File: config.mk
export PLATFORM = asap7
export DESIGN_NAME = byte_striping_tx_param
export DESIGN_NICKNAME = d
export VERILOG_FILES = /design/src/rtl/bs_pkg.sv /design/src/rtl/bs_lane_ptr.sv /design/src/rtl/byte_striping_tx_param.sv
export SDC_FILE = /design/constraint.sdc
export NUM_CORES = 1
export LEC_CHECK = 0
export ABC_AREA = 1
export BUFFER_PORTS_ARGS = -buffer_cell BUFx2_ASAP7_75t_R
export CAP_MARGIN = 20
export CORE_MARGIN = 1
export CORE_UTILIZATION = 55
export CORNER = BC
export CTS_CLUSTER_DIAMETER = 8
export CTS_CLUSTER_SIZE = 30
export DETAILED_ROUTE_END_ITERATION = 12
export PLACE_DENSITY = 0.77
export SETUP_SLACK_MARGIN = 20.0
export SYNTH_ARGS = -nofsm -noshare
export SYNTH_HDL_FRONTEND = slang
export SYNTH_SLANG_ARGS = --single-unit
File: constraint.sdc
# times in ps, capacitances in fF
create_clock -name clk -period 260 [get_ports clk]
set_clock_uncertainty 10 [all_clocks]
set_input_delay 0 -clock clk [delete_from_list [all_inputs] [get_ports clk]]
set_output_delay 0 -clock clk [all_outputs]
set_load 1 [all_outputs]
File: src/rtl/bs_pkg.sv
// Shared constants for the parametrised transmit byte-striper: lane-count
// encodings, FSM state codes and the default pad value.
package bs_pkg;

    localparam int unsigned BS_CFG_1L  = 0;
    localparam int unsigned BS_CFG_2L  = 1;
    localparam int unsigned BS_CFG_4L  = 2;
    localparam int unsigned BS_CFG_8L  = 3;
    localparam int unsigned BS_CFG_16L = 4;

    localparam logic [0:0] BS_IDLE = 1'b0;
    localparam logic [0:0] BS_FILL = 1'b1;

    // Empty lanes are filled by replicating this bit across DATA_W.
    localparam logic BS_PAD_BIT = 1'b0;

    // Active lane count for a log2 config, saturated at the physical count.
    function automatic int unsigned bs_active_lanes(int unsigned cfg, int unsigned max_log2);
        return (cfg > max_log2) ? (1 << max_log2) : (1 << cfg);
    endfunction

endpackage

File: src/rtl/bs_lane_ptr.sv
// Lane pointer with programmable modulus n; last flags the final slot of a group.
module bs_lane_ptr #(
    parameter int LANES = 4,
    parameter int PW    = (LANES > 1) ? $clog2(LANES) : 1,
    parameter int NW    = $clog2(LANES) + 1
) (
    input  logic          clk,
    input  logic          reset,
    input  logic          inc,
    input  logic          clr,
    input  logic [NW-1:0] n,
    output logic [PW-1:0] ptr,
    output logic          last
);

    always_ff @(posedge clk or negedge reset) begin
        if (!reset) begin
            ptr <= '0;
        end else if (clr) begin
            ptr <= '0;
        end else if (inc) begin
            ptr <= ptr + PW'(1);
        end
    end

    assign last = (NW'(ptr) == (n - NW'(1)));

endmodule

File: src/rtl/byte_striping_tx_param.sv
// Round-robin byte-striper: stages words into lane slots and emits each
// complete (or flushed) group as one registered word with a one-cycle strobe.
module byte_striping_tx_param
    import bs_pkg::*;
#(
    parameter int                DATA_W = 8,
    parameter int                LANES  = 4,
    parameter logic [DATA_W-1:0] PAD    = {DATA_W{BS_PAD_BIT}}
) (
    input  logic                      clk,
    input  logic                      reset,
    input  logic                      valid,
    input  logic [DATA_W-1:0]         data,
    input  logic                      flush,
    input  logic [$clog2(LANES):0]    lanes_cfg,
    output logic [LANES*DATA_W-1:0]   data_out,
    output logic                      word_valid,
    output logic [LANES-1:0]          lane_mask,
    output logic                      busy,
    output logic [0:0]                dbg_state
);

    localparam int CW    = $clog2(LANES) + 1;
    localparam int PW    = (LANES > 1) ? $clog2(LANES) : 1;
    localparam int LOG2L = $clog2(LANES);

    // Handshake: a word is taken on every cycle valid is high; there is no
    // ready. word_valid is a single-cycle strobe and data_out/lane_mask are
    // stable from that cycle until the next strobe.

    logic [0:0]               state;
    logic [CW-1:0]            n_q;
    logic [CW-1:0]            cfg_n;
    logic [CW-1:0]            n_eff;
    logic [PW-1:0]            ptr;
    logic                     last;
    logic                     emit;
    logic [DATA_W-1:0]        stage [LANES];
    logic [LANES*DATA_W-1:0]  grp_data;
    logic [LANES-1:0]         grp_mask;

    always_comb begin
        if (lanes_cfg > CW'(LOG2L)) begin
            cfg_n = CW'(LANES);
        end else begin
            cfg_n = CW'(1) << lanes_cfg;
        end
    end

    // The group size is taken live while idle and frozen once a group opens.
    assign n_eff = (state == BS_IDLE) ? cfg_n : n_q;
    assign emit  = (valid && last) || (flush && (state == BS_FILL));

    bs_lane_ptr #(.LANES(LANES), .PW(PW), .NW(CW)) u_ptr (
        .clk   (clk),
        .reset (reset),
        .inc   (valid && !emit),
        .clr   (emit),
        .n     (n_eff),
        .ptr   (ptr),
        .last  (last)
    );

    // Slots below ptr are staged, slot ptr takes the incoming word, rest pad.
    always_comb begin
        grp_data = '0;
        grp_mask = '0;
        for (int k = 0; k < LANES; k++) begin
            if (k < int'(ptr)) begin
                grp_data[k*DATA_W +: DATA_W] = stage[k];
                grp_mask[k]                  = 1'b1;
            end else if ((k == int'(ptr)) && valid) begin
                grp_data[k*DATA_W +: DATA_W] = data;
                grp_mask[k]                  = 1'b1;
            end else begin
                grp_data[k*DATA_W +: DATA_W] = PAD;
            end
        end
    end

    always_ff @(posedge clk or negedge reset) begin
        if (!reset) begin
            state      <= BS_IDLE;
            n_q        <= CW'(1);
            data_out   <= '0;
            lane_mask  <= '0;
            word_valid <= 1'b0;
            for (int k = 0; k < LANES; k++) begin
                stage[k] <= '0;
            end
        end else begin
            word_valid <= emit;
            if (state == BS_IDLE && valid) begin
                n_q <= cfg_n;
            end
            if (valid && !emit) begin
                stage[ptr] <= data;
            end
            if (emit) begin
                data_out  <= grp_data;
                lane_mask <= grp_mask;
                state     <= BS_IDLE;
            end else if (valid) begin
                state     <= BS_FILL;
            end
        end
    end

    assign busy      = (state == BS_FILL);
    assign dbg_state = state;

endmodule

==> run summary <==
Placement
• weighted congestion reported at the end of routability-driven placement: 0.543
• Final HPWL DP: 753 um
• placed cells: 595
• IO buf count: 53

Flow run
• max-cap violation count: 0

STA
• final critical delay including setup and external delays: 246 ps
• post-route fraction of the period consumed by the critical path: 0.946
• final setup violation count: 0
• setup TNS: 0 ps
• Slew headroom: 0.684
• transition time at the pin with the least slew margin: 101 ps
• f_max: 4.06 GHz
• RSZ-0062 raised after global routing: yes
• max-slew violations: 0
• number of hold-slack violations in the final timing report: 0

Critical path
• required time of the critical path: 284 ps
• termination of the worst setup path: stage[30]
• critical path startpoint: busy
• endpoint type of the worst setup path: flop
• end of the worst register-to-register path: stage[30]
• data arrival at the endpoint of the critical path: 270 ps
• reg-to-reg critical path startpoint: busy
• largest driver fanout on the critical path: 6
• number of cells traversed by the worst register-to-register path: 13
• kind of critical path: flop to flop
• Worst setup SP type: flop
• Reg2Reg Setup Slack: 14 ps

Drt
• length of routed wiring on M2: 385 um
• Iteration-0 DRC Markers: 128
• 1st-pass router iterations: 4
• M3 WL: 593 um
• Routed M4 length: 119 um
• number of nets with antenna violations after routing: 0
• routed length per placed instance: 1.66 um
• vias after detailed routing: 4182
• Via density: 6.12
• number of remaining DRC errors: 0
• total detailed-routing wirelength: 1140 um

Synthesis
• main combinational cell family by area after synthesis: simple AND/OR/NAND/NOR gates
• post-synthesis register bit count: 67
• number of distinct library cells after synthesis: 24
• fraction of the mapped netlist area in simple logic gates: 0.241
• cell count after synthesis: 411
• adder and majority gate portion of the synthesized area: 0
• sequential cell area fraction in the yosys report: 0.426
• fraction of the mapped netlist area in compound gates: 0.210
• combined area of all synthesized cells: 59.7 um^2
• number of warning messages in the yosys log: 1
• xor and xnor fraction of the mapped netlist area: 0
• Post-Synthesis Mean Instance Area: 0.145 um^2

Floorplanning
• number of I/O pins: 54
• starting density of the core: 0.561
• Die Y-Extent: 12.4 um
• Die ar.: 154 um^2
• number of rows in the core area: 38
• placeable core region: 106 um^2
• Die Wd: 12.4 um

Clock tree
• Max H-tree Level: 3
• TritonCTS clock tree: done
• clock tree root driver cell: BUFx2
• maximum root-to-sink buffer count: 2
• total clock buffers created by CTS: 9
• Clk pin slew, worst setup/hold paths: 24 ps
• latest clock arrival within the worst-skew pair: 46 ps
• sink count of the clock tree: 67

Pwr
• Peak supply drop: 9.53 mV
• internal power: 1.10 mW
• sequential cell fraction of total power: 0.314
• reported leakage power: 37.1 nW
• Switching Power: 884 uW
• combinational group share of total power: 0.578
• total power per unit cell area: 26300 nW/um^2
• fraction of power consumed by the clock network: 0.107
• net switching share of the total power: 0.445

Global route
• first-pass GRT wire length: 1820 um
• GRT Util Overall: 0.0920
• pin count of the biggest net entering global routing: 30
• via count of the first global-routing pass: 3823
• residual overflow from global routing: 0

Finish
• net total in the final layout: 619
• layout overhead on the synthesized area: 26.4%
• post-layout instance count excluding filler cells: 683
• share of post-route cells with drive strength above 1: 0.329
• Diodes inserted: 0

Worst hold path
• class of the worst hold path: input pin to asynchronous set/reset pin

Outcome
• status: finished clean

## cells in the mapped netlist
| cell type | number | area share |
|---|---|---|
| OR2x2 | 1 | 0.0015 |
| AND2x2 | 3 | 0.0044 |
| TIEHIx1 | 1 | 0.00073 |
| BUFx12f | 5 | 0.022 |
| AO32x1 | 8 | 0.016 |
| OAI21x1 | 68 | 0.13 |
| AO21x1 | 5 | 0.0073 |
| BUFx2 | 18 | 0.022 |
| NOR2x1 | 13 | 0.019 |
| BUFx3 | 3 | 0.0044 |
| OA21x2 | 1 | 0.0017 |
| BUFx6f | 3 | 0.0073 |
| AND3x1 | 5 | 0.0073 |
| INVx1 | 86 | 0.063 |
| AND2x4 | 1 | 0.0024 |
| DFFASRHQNx1 | 67 | 0.43 |
| NAND2x2 | 32 | 0.078 |
| INVx5 | 1 | 0.0017 |
| BUFx4f | 1 | 0.0020 |
| AOI21x1 | 9 | 0.018 |
| AO22x1 | 16 | 0.035 |
| NAND3x1 | 25 | 0.067 |
| NOR3x1 | 3 | 0.0081 |
| NAND2x1 | 36 | 0.053 |
## worst min-delay path by stage
stage	startpoint	endpoint	slack, ps
5_1_grt	reset	data_out[29]	1
3_5_place_dp	reset	stage[22]	13
2_1_floorplan	reset	n_q[0]	-36
3_3_place_gp	reset	stage[23]	13
6_report	reset	n_q[1]	3
4_1_cts	valid	busy	0.2
## stage by stage
step                area [um^2]   util  worst slack (ps)  total power [mW]  hold slack [ps]
floorplan                  62.6      -              28.2              1.50            -35.8
global placement           67.3  0.633              10.0              1.62             12.6
detailed placement         67.3  0.633              5.96              1.63             13.2
CTS                        72.9  0.685              18.6              1.88            0.206
global route               75.5  0.709              7.47              2.06             1.46
finish                     75.5  0.709              13.9              1.98             3.04
## placed cells by master (no fill, tap or decap), types with 13 or more instances in the layout
cell type	n
NAND3x1	25
AO22x1	16
NOR2x1	13
TIEHIx1	67
NAND2x1	36
BUFx3	21
BUFx2	117
OAI21x1	68
NAND2x2	33
INVx1	85
DFFASRHQNx1	67
## layout make-up
cell class / count / area, um^2
sequential: 67 / 25.4
inverter: 87 / 3.89
multi-input combinational: 227 / 27.1
clock inverter: 2 / 0.160
tie: 67 / 2.93
fill: 542 / 30.9
timing repair buffer: 145 / 12.8
tap: 76 / 2.22
clock buffer: 12 / 0.977
## kinds of logic after synthesis
| kind of cell | Yosys count |
|---|---|
| AOI/OAI and AO/OA | 107 |
| buffers and inverters | 117 |
| other | 1 |
| and+or+nand+nor | 119 |
| DFF | 67 |
## registers in the layout (all words and copies together), names as in the netlist
register and count:
data_out 32, n_q 3, stage 24, word_valid 1
u_ptr.ptr 2, busy 1, lane_mask 4
## critical path, cell delays in order (launching register included)
cell and delay, ps:
DFFASRHQNx1 45, BUFx6f 19, INVx6 7, AND2x4 14, AOI21x1 14, BUFx3 19
OAI21x1 6, OAI21x1 11, OAI21x1 21, BUFx6f 20, BUFx12f 14, BUFx6f 12
OAI21x1 7, NAND2x1 10
## timing repair
item | 4_1_cts | 5_1_grt
endpoints found under the hold margin | 95 | 1
setup buffers | 4 | 13
gates resized for setup | 2 | 24
setup endpoints to repair | 60 | 55
pin swaps | 0 | 14
hold buffers | 52 | 1
gates cloned | 0 | 4
## layer usage
layer | vias up | track usage | share of wire
M1 | 1608 | - | -
M2 | 2286 | 0.212 | 0.34
M3 | 242 | 0.183 | 0.52
M4 | 46 | 0.0263 | 0.10
M5 | 0 | 0.0310 | 0.033
M6 | 0 | 0 | 0
M7 | - | 0 | 0
## power groups by stage
stage | Combinational (mW) | Sequential, mW | Clock (mW)
final | 1.15 | 0.624 | 0.213
after global routing | 1.20 | 0.632 | 0.227
after CTS | 1.04 | 0.626 | 0.213
after detailed placement | 0.990 | 0.641 | 0
after global placement | 0.979 | 0.639 | 0
after floorplan | 0.873 | 0.623 | 0
Power figures use the tool's default switching activity.
